File: src/rtl/output_process_spi.sv
// SPI transmit framer: prefix, command, optional length, data words
// from a show-ahead FIFO and optional checksum, shifted out MSB-first.
//
// Ports:
//   RX_CLK      bit clock, all logic on the rising edge
//   RST         asynchronous reset, active-low
//   START       one-cycle send request, honoured only while idle
//   CMD         command word; CMD[0] = length word, CMD[1] = checksum
//   LEN         number of 16-bit data words, latched with START
//   DATA_IN     head of the response FIFO (show-ahead)
//   DATA_EMPTY  response FIFO empty
//   DATA_REQ    one-cycle FIFO pop
//   TX_DATA     serial data, MSB first
//   TX_LOAD     high during bit 0 of every word
//   TX_STOP     one-cycle pulse after the last bit of a message
//   BUSY        message in progress
//   UNDERRUN    sticky FIFO-empty-on-fetch flag, cleared by next START
module output_process_spi #(
    parameter logic [15:0] PREFIX   = 16'h55AA,
    parameter logic        IDLE_BIT = 1'b0
) (
    input  logic        RX_CLK,
    input  logic        RST,
    input  logic        START,
    input  logic [15:0] CMD,
    input  logic [7:0]  LEN,
    input  logic [15:0] DATA_IN,
    input  logic        DATA_EMPTY,
    output logic        DATA_REQ,
    output logic        TX_DATA,
    output logic        TX_LOAD,
    output logic        TX_STOP,
    output logic        BUSY,
    output logic        UNDERRUN
);

    typedef enum logic [2:0] {
        S_IDLE,
        S_PREFIX,
        S_CMD,
        S_LEN,
        S_DATA,
        S_CHK,
        S_STOP
    } state_t;

    state_t      state;
    state_t      state_nxt;
    state_t      tail;
    state_t      after_hdr;
    logic [15:0] shreg;
    logic [15:0] shreg_nxt;
    logic [3:0]  bit_cnt;
    logic [3:0]  bit_cnt_nxt;
    logic [7:0]  word_cnt;
    logic [7:0]  word_cnt_nxt;
    logic [15:0] csum;
    logic [15:0] csum_nxt;
    logic [15:0] cmd_q;
    logic [7:0]  len_q;
    logic        underrun_nxt;
    logic [15:0] fetch_word;
    logic        in_word;
    logic        accept;

    assign accept  = (state == S_IDLE) && START;
    assign in_word = (state == S_PREFIX) || (state == S_CMD) ||
                     (state == S_LEN)    || (state == S_DATA) ||
                     (state == S_CHK);

    // Where the message goes after its mandatory/optional header words.
    assign tail      = cmd_q[1] ? S_CHK : S_STOP;
    assign after_hdr = (len_q != 8'd0) ? S_DATA : tail;

    always_ff @(posedge RX_CLK or negedge RST) begin
        if (!RST) begin
            state    <= S_IDLE;
            shreg    <= 16'h0000;
            bit_cnt  <= 4'd0;
            word_cnt <= 8'd0;
            csum     <= 16'h0000;
            cmd_q    <= 16'h0000;
            len_q    <= 8'd0;
            UNDERRUN <= 1'b0;
        end else begin
            state    <= state_nxt;
            shreg    <= shreg_nxt;
            bit_cnt  <= bit_cnt_nxt;
            word_cnt <= word_cnt_nxt;
            csum     <= csum_nxt;
            UNDERRUN <= underrun_nxt;
            if (accept) begin
                cmd_q <= CMD;
                len_q <= LEN;
            end
        end
    end

    always_comb begin
        state_nxt    = state;
        shreg_nxt    = shreg;
        bit_cnt_nxt  = bit_cnt;
        word_cnt_nxt = word_cnt;
        csum_nxt     = csum;
        underrun_nxt = UNDERRUN;
        fetch_word   = 16'h0000;
        DATA_REQ     = 1'b0;
        BUSY         = (state != S_IDLE);
        TX_STOP      = (state == S_STOP);
        TX_LOAD      = in_word && (bit_cnt == 4'd0);
        TX_DATA      = in_word ? shreg[15] : IDLE_BIT;

        case (state)
            S_IDLE: begin
                if (START) begin
                    state_nxt    = S_PREFIX;
                    shreg_nxt    = PREFIX;
                    bit_cnt_nxt  = 4'd15;
                    word_cnt_nxt = 8'd0;
                    csum_nxt     = 16'h0000;
                    underrun_nxt = 1'b0;
                end
            end
            S_STOP: begin
                state_nxt = S_IDLE;
            end
            default: begin
                if (bit_cnt != 4'd0) begin
                    shreg_nxt   = {shreg[14:0], 1'b0};
                    bit_cnt_nxt = bit_cnt - 4'd1;
                end else begin
                    // Last bit of this word: pick the next word and load
                    // it now so words run back-to-back.
                    bit_cnt_nxt = 4'd15;
                    unique case (state)
                        S_PREFIX: state_nxt = S_CMD;
                        S_CMD:    state_nxt = cmd_q[0] ? S_LEN : after_hdr;
                        S_LEN:    state_nxt = after_hdr;
                        S_DATA:   state_nxt = (word_cnt != len_q) ? S_DATA : tail;
                        default:  state_nxt = S_STOP;
                    endcase

                    case (state_nxt)
                        S_CMD: begin
                            shreg_nxt = cmd_q;
                            csum_nxt  = csum + cmd_q;
                        end
                        S_LEN: begin
                            shreg_nxt = {8'h00, len_q};
                            csum_nxt  = csum + {8'h00, len_q};
                        end
                        S_DATA: begin
                            // An empty FIFO is not popped; a zero word
                            // goes out and is still summed.
                            if (!DATA_EMPTY) begin
                                DATA_REQ   = 1'b1;
                                fetch_word = DATA_IN;
                            end else begin
                                underrun_nxt = 1'b1;
                            end
                            shreg_nxt    = fetch_word;
                            csum_nxt     = csum + fetch_word;
                            word_cnt_nxt = word_cnt + 8'd1;
                        end
                        S_CHK: begin
                            shreg_nxt = csum;
                        end
                        default: begin
                            shreg_nxt = 16'h0000;
                        end
                    endcase
                end
            end
        endcase
    end

endmodule

File: config.mk
export PLATFORM = ihp-sg13g2
export DESIGN_NAME = output_process_spi
export DESIGN_NICKNAME = d
export VERILOG_FILES = /design/src/rtl/output_process_spi.sv
export SDC_FILE = /design/constraint.sdc
export NUM_CORES = 1
export LEC_CHECK = 0
export BUFFER_PORTS_ARGS = -buffer_cell sg13g2_buf_4
export CAP_MARGIN = 20
export CORE_MARGIN = 35
export CORE_UTILIZATION = 60
export DETAILED_ROUTE_END_ITERATION = 7
export PLACE_DENSITY_LB_ADDON = 0.05
export SYNTH_ARGS = -nofsm -noshare
export SYNTH_HDL_FRONTEND = slang
export SYNTH_SLANG_ARGS = --single-unit
export TNS_END_PERCENT = 100
File: constraint.sdc
create_clock -name RX_CLK -period 2.7 [get_ports RX_CLK]
set_input_delay 0.54 -clock RX_CLK [delete_from_list [all_inputs] [get_ports RX_CLK]]
set_output_delay 0.54 -clock RX_CLK [all_outputs]
set_load 0.005 [all_outputs]
==> impl_metrics.toml, run 1 <==
[floorplanning]
chipWidth_um = 190
initial_core_utilization_pct = 61.9
floorplan.die.height_um = 190
floorplan.core_area_um2 = 14100
design.die.area_um2 = 36300
placementRows = 31
io_pins = 50
n_tap_cell = 0

[synth]
syn_nets = 646
yosys_most_used_dff = "dfrbpq_1"
synth.distinct_cells = 36
post_synth_inst_count = 602
yosys_warnings = 1
post_synthesis_compound_gate_area_fraction_pct = 20.5
post_synth_and_or_nand_nor_area_fraction_pct = 23.0
synth_seq_cells = 72
syn_area_um2 = 8700
synth-seq-area-share_pct = 40.5
parity_gate_share_of_the_synthesized_area_counting_xor_and_xnor_cells_pct = 4.34
syn_area_per_cell_um2 = 14.5
combinational_family_with_the_most_area_after_synthesis = "simple AND/OR/NAND/NOR gates"
yosys-mux-area-fraction_pct = 4.38

[critical_path]
cp_top_family = "simple AND/OR/NAND/NOR gates"
critical_path.cell_chain = "xor2_1 -> nor4_2 -> and4_2 -> buf_1 -> o21ai_1 -> buf_2 -> o21ai_1 -> nand3_1 -> buf_1 -> buf_1 -> buf_1 -> buf_1 -> buf_1 -> nor2_1 -> a21oi_1 -> nand2b_1 -> a21oi_1 -> xnor2_1 -> nor2_1 -> o21ai_1 -> mux2_1"
critPathArrivalTime_ns = 2.86
cp_num_buf_inv = 7
cpMostUsedCell = "buf_1"
slowest_stage = "and4_2"
worst-endpoint-required_ns = 2.93
setup.worst_path.start_class = "register"
worst_setup_path_end_kind = "register"
cp_slowest_stage_delay_ns = 0.27
criticalPathCategory = "register to register"
worst_path_max_fanout = 6
flop2flop_setup_slack_ns = 0.08

[drt]
drc_errors = 0
post_drt_wl_per_cell_um = 28.7
drt-pass1-iter-count = 4
routed-wl-metal3_um = 9260
dr_total_vias = 4811
wl_metal4_um = 1380
drt-total-wl_um = 20600
detail-route-antenna-nets = 0
via_per_inst = 6.73
wl_metal2_um = 9850
drt_iter0_markers = 281

[grt]
grt.overflow.total = 0
grt_first_pass_wirelength_um = 31300
number_of_antenna_violations_at_the_first_check_in_global_routing = 0
grt.total_usage_pct = 7.43
pin_count_of_the_biggest_net_entering_global_routing = 17
first_global_vias = 4734

[pwr]
power_density_nw_per_um2 = 474
leakage_nw = 306
ir_drop_mv = 15.9
fin_total_pwr_mw = 4.83

[finish]
area.growth.synth_to_final_pct = 17.2
fraction_of_layout_cells_with_a_size_suffix_above_1_pct = 14.3
layout_commonest_cell = "buf_1"
layout.nets = 753
diodes = 0
final.fill_count = 646
final_cell_mix = "buf_1, dfrbpq_1, o21ai_1"

[placement]
io_buffer_count = 49
dp_hpwl_um = 16000
gpl.final_weighted_congestion = 0.483

[clock_network]
cts_tree = "done"
cts.path.max_buffers = 2
cts.reportedPaths.clkPinSlew_ns = 0.04
cts_htree_levels = 4
clk_latency_ns = 0.35
cts_sinks = 72
root_buffer = "buf_4"
cts_made_buffers = 17

[sta]
drv_fanout = 1
final.setup_skew_ns = 0.0146
final.period_utilization_pct = 97.2
timing.hold.ws_ns = 0.290
report.final.setup_viol = 0
maxSlewHeadroom_pct = 81.5
transition_time_at_the_pin_with_the_least_slew_margin_ns = 0.464
timing.final.crit_period_ns = 2.62
timing_hold_violations_final = 0
number_of_max_slew_violations_in_the_final_report = 0
timing.fmax_ghz = 0.381

[worst_hold_path]
hold_path.class = "register to register"

[status]
run_status = "finished, violations left"
violated_checks = "max-fanout violations"

[run]
max_cap_violations = 0
logic make-up (layout without fill, tap and decap cells):
| logic type | after synthesis | in the layout |
|---|---|---|
| flops | 72 | 72 |
| xor+xnor | 26 | 26 |
| simple gates | 225 | 225 |
| buf+inv | 91 | 204 |
| mux | 21 | 21 |
| compound gates | 167 | 167 |
registers in the layout, summed over array words and instances, names as in the netlist:
signal and cells:
csum 16, shreg 16, bit_cnt 4, len_q 8, cmd_q 16, state 3, UNDERRUN 1, word_cnt 8
per-stage QoR:
step           setup TNS (ns)  utilization (%)  setup slack [ns]  instances  area (µm²)
2_1_floorplan               0                -             0.265        602        8700
3_3_place_gp                0             67.5             0.113        670        9500
3_5_place_dp                0             67.5            0.0523        670        9500
4_1_cts                     0             70.6            0.0114        695        9930
5_1_grt                -0.174             72.5           -0.0424        715       10200
6_report                    0             72.5            0.0756        715       10200
final cells by class:
class                      count  area (µm²)  area share (%)
inverter                      48         263            2.58
sequential                    72        3540            34.7
clock buffer                  17         392            3.84
multi-input combinational    439        4610            45.2
timing repair buffer         131        1360            13.3
clock inverter                 8        43.5           0.427
final timing paths:
check,start,to,depth (start not counted)
worst max-delay path,len_q[1],csum[9],21
worst min-delay path,shreg[1],shreg[1],2
worst max register to register,len_q[1],csum[9],21
worst min register to register,shreg[1],shreg[1],2
max in group asynchronous,RST,cmd_q[13],4
min in group asynchronous,RST,cmd_q[8],1
where the power goes:
| part | total [mW] | switching, mW | internal (mW) |
|---|---|---|---|
| Combinational | 1.80 | 1.02 | 0.778 |
| Clock | 0.758 | 0.302 | 0.456 |
| Sequential | 2.28 | 0.242 | 2.03 |
| Total | 4.83 | 1.57 | 3.27 |
worst min-delay path, cell delays in order, from the launching register on:
cell and delay [ns]:
dfrbpq_1 0.18, nand2_1 0.04, o21ai_1 0.04
repair_timing:
action | in CTS | in global routing
hold buffers | 0 | 0
endpoints found under the setup margin | 0 | 8
setup buffers | 0 | 20
resized for setup | 0 | 24
cells in the mapped netlist (8+ instances only):
library cell | count | area, µm²
a22oi_1 | 21 | 228
buf_1 | 32 | 232
and3_1 | 8 | 102
dfrbpq_1 | 72 | 3530
inv_1 | 47 | 256
nor4_1 | 9 | 98.0
and2_1 | 17 | 154
xnor2_1 | 12 | 174
nand4_1 | 9 | 98.0
nor3_1 | 23 | 209
nand3_1 | 15 | 136
o21ai_1 | 61 | 553
mux2_1 | 21 | 381
xor2_1 | 14 | 203
nor2_1 | 52 | 377
a21oi_1 | 36 | 327
nand2_1 | 54 | 392
a21o_1 | 22 | 279
a221oi_1 | 24 | 348
metal layers:
layer / up-vias / share of wire (%) / track usage (%)
Metal4: 7 / 6.7 / 0.215
Metal2: 2165 / 48 / 17.8
Metal5: - / 0.33 / 0
Metal3: 252 / 45 / 12.3
Metal1: 2387 / - / -
Power figures use the tool's default switching activity.
==> run 2: changes to the inputs <==
--- a/config.mk
+++ b/config.mk
@@ -7,6 +7,7 @@
 export LEC_CHECK = 0
 export BUFFER_PORTS_ARGS = -buffer_cell sg13g2_buf_4
 export CAP_MARGIN = 20
+export CORE_ASPECT_RATIO = 0.5
 export CORE_MARGIN = 35
 export CORE_UTILIZATION = 60
 export DETAILED_ROUTE_END_ITERATION = 7
==> run 2 against run 1 <==
- the run still ends with max-fanout violations unresolved
- clock-buffer cell count stayed put
- wire length is 0.14% higher
- hold slack worse by 0.0022 ns
- utilization is 5.8 points higher
- critical path depth is 3 lower
- largest cell class unchanged
- non-clock buffer count is 3 lower
- total power is 11% higher
- highest routed layer unchanged
- critical endpoint is now csum[12]
- clock skew is 0.0092 ns lower
- sequential cell count stayed put
- sequential power hardly changed
==> impl_metrics.toml, run 2 (synthesized netlist as in run 1, its figures left out) <==
[critical_path]
critical_path.cell_chain = "nor4_2 -> and4_2 -> o21ai_1 -> buf_4 -> buf_1 -> a21o_1 -> a21o_1 -> a22oi_1 -> o21ai_1 -> buf_2 -> a221oi_1 -> buf_1 -> nand2_1 -> nand2_1 -> a21oi_1 -> xor2_1 -> a21oi_1 -> nor3_2"
r2r_cells = 18
cp_slowest_stage_delay_ns = 0.27
worst_r2r_startpoint = "len_q[4]"
slowest_stage = "and4_2"
criticalPathCategory = "register to register"
worst-endpoint-required_ns = 2.87
cp_num_buf_inv = 4
critPathArrivalTime_ns = 2.81
worst_setup_path_end_kind = "register"
flop2flop_setup_slack_ns = 0.06
cp_top_family = "compound AO/OA/AOI/OAI gates"
setup.worst_path.start_class = "register"
worst_path_max_fanout = 7
reg2reg_to = "csum[12]"

[sta]
number_of_max_slew_violations_in_the_final_report = 0
report.final.setup_viol = 0
timing.final.crit_period_ns = 2.64
maxSlewHeadroom_pct = 82.9
final.setup_skew_ns = 0.00537
layout_setup_ws_ns = 0.0566
timing_hold_violations_final = 0
final.period_utilization_pct = 97.9
timing.fmax_ghz = 0.378
transition_time_at_the_pin_with_the_least_slew_margin_ns = 0.428
drv_fanout = 1

[finish]
diodes = 0
layout.nets = 750
post_layout_instance_count_excluding_filler_cells = 712
final.fill_count = 561
final_cell_mix = "dfrbpq_1, buf_1, o21ai_1"
fraction_of_layout_cells_with_a_size_suffix_above_1_pct = 14.7
multiInputGateArea_um2 = 4640
biggestRegsByFlops = "cmd_q: 16 flops, csum: 16 flops, shreg: 16 flops"
area.growth.synth_to_final_pct = 21.4
seqCellArea_um2 = 3530
layout_commonest_cell = "dfrbpq_1"
finalCoreUtilization_pct = 78.3

[drt]
drt_iter0_markers = 304
via_per_inst = 6.75
drc_errors = 0
drt-pass1-iter-count = 5
wl_metal2_um = 9760
wl_metal4_um = 1170
dr_total_vias = 4805
drt-total-wl_um = 20600
routed-wl-metal3_um = 9600
post_drt_wl_per_cell_um = 28.9
detail-route-antenna-nets = 0

[floorplanning]
floorplan.die.height_um = 155
design.die.area_um2 = 37300
n_tap_cell = 0
floorplan.core_area_um2 = 13500
placementRows = 21
io_pins = 50
chipWidth_um = 240
initial_core_utilization_pct = 64.5

[worst_hold_path]
hold_path.startpoint = "shreg[0]"
timing.hold.worst_endpoint = "shreg[0]"
hold_path.class = "register to register"
min_delay_path_depth = 2

[pwr]
ir_drop_mv = 5.34
power_density_nw_per_um2 = 506
leakage_nw = 263

[placement]
worst_setup_slack_post_dpl_ns = -0.0186
post-place-cells = 666
dp_hpwl_um = 15700
gpl.final_weighted_congestion = 0.512
io_buffer_count = 49

[clock_network]
clk_latency_ns = 0.30
cts_tree = "done"
cts_made_buffers = 17
root_buffer = "buf_8"
cts.reportedPaths.clkPinSlew_ns = 0.03
cts.path.max_buffers = 2
cts_sinks = 72
cts_htree_levels = 4

[grt]
first_global_vias = 4626
pin_count_of_the_biggest_net_entering_global_routing = 17
grt_first_pass_wirelength_um = 30400
grt.overflow.total = 0
number_of_antenna_violations_at_the_first_check_in_global_routing = 0
grt.total_usage_pct = 6.98

[run]
max_cap_violations = 0

[status]
run_status = "finished, violations left"
violated_checks = "max-fanout violations"
[run 2: cell count changes in the layout (fill, tap and decap cells not counted), sizes merged]
cell,before,now
buf,148,145
[run 2: per-stage QoR]
stage / hold WS, ns / power (mW) / TNS [ns] / instance area (µm²)
floorplan: 0.263 / 3.46 / 0 / 8700
global placement: 0.273 / 3.85 / 0 / 9470
detailed placement: 0.280 / 3.91 / -0.0207 / 9470
CTS: 0.288 / 5.20 / -0.00587 / 10300
global route: 0.310 / 5.57 / -0.102 / 10600
finish: 0.288 / 5.35 / 0 / 10600
[run 2: worst max path at each step]
stage | from | to | cells past startpoint
floorplan | DATA_IN[0] | csum[15] | 14
global placement | DATA_IN[0] | csum[15] | 14
detailed placement | DATA_IN[0] | csum[15] | 14
CTS | state[1] | csum[15] | 16
global route | state[1] | csum[14] | 18
finish | len_q[4] | csum[12] | 18
[run 2: area by class of cell]
class	count	area share [%]
Timing Repair Buffer	128	12.6
Clock buffer	17	7.09
Sequential cell	72	33.4
Inverter	48	2.49
Clock inverter	8	0.412
Multi-Input combinational cell	439	44.0
[run 2: timing repair]
item	in CTS	in global routing
hold buffers	0	0
pin swaps	3	23
setup buffers	2	19
resized for setup	1	23
endpoints found under the setup margin	3	7
[run 2: routing by layer]
| metal | part of all wire (%) | vias to the layer above | track usage [%] |
|---|---|---|---|
| Metal4 | 5.7 | 7 | 0.0116 |
| Metal1 | - | 2384 | - |
| Metal5 | 0.21 | - | 0 |
| Metal3 | 47 | 234 | 12.4 |
| Metal2 | 47 | 2180 | 15.9 |
[run 2: where the power goes]
part	internal [mW]	total (mW)	switching, mW
logic	0.776	1.79	1.02
registers	2.03	2.28	0.250
clock network	0.894	1.27	0.374
total	3.70	5.35	1.64
[run 2: worst register-to-register path, delay by kind of cell (launching register included)]
family	cells	stage delay (ns)
compound gates	8	1.01
simple gates	5	0.72
buf+inv	4	0.45
flops	1	0.22
xor+xnor	1	0.13
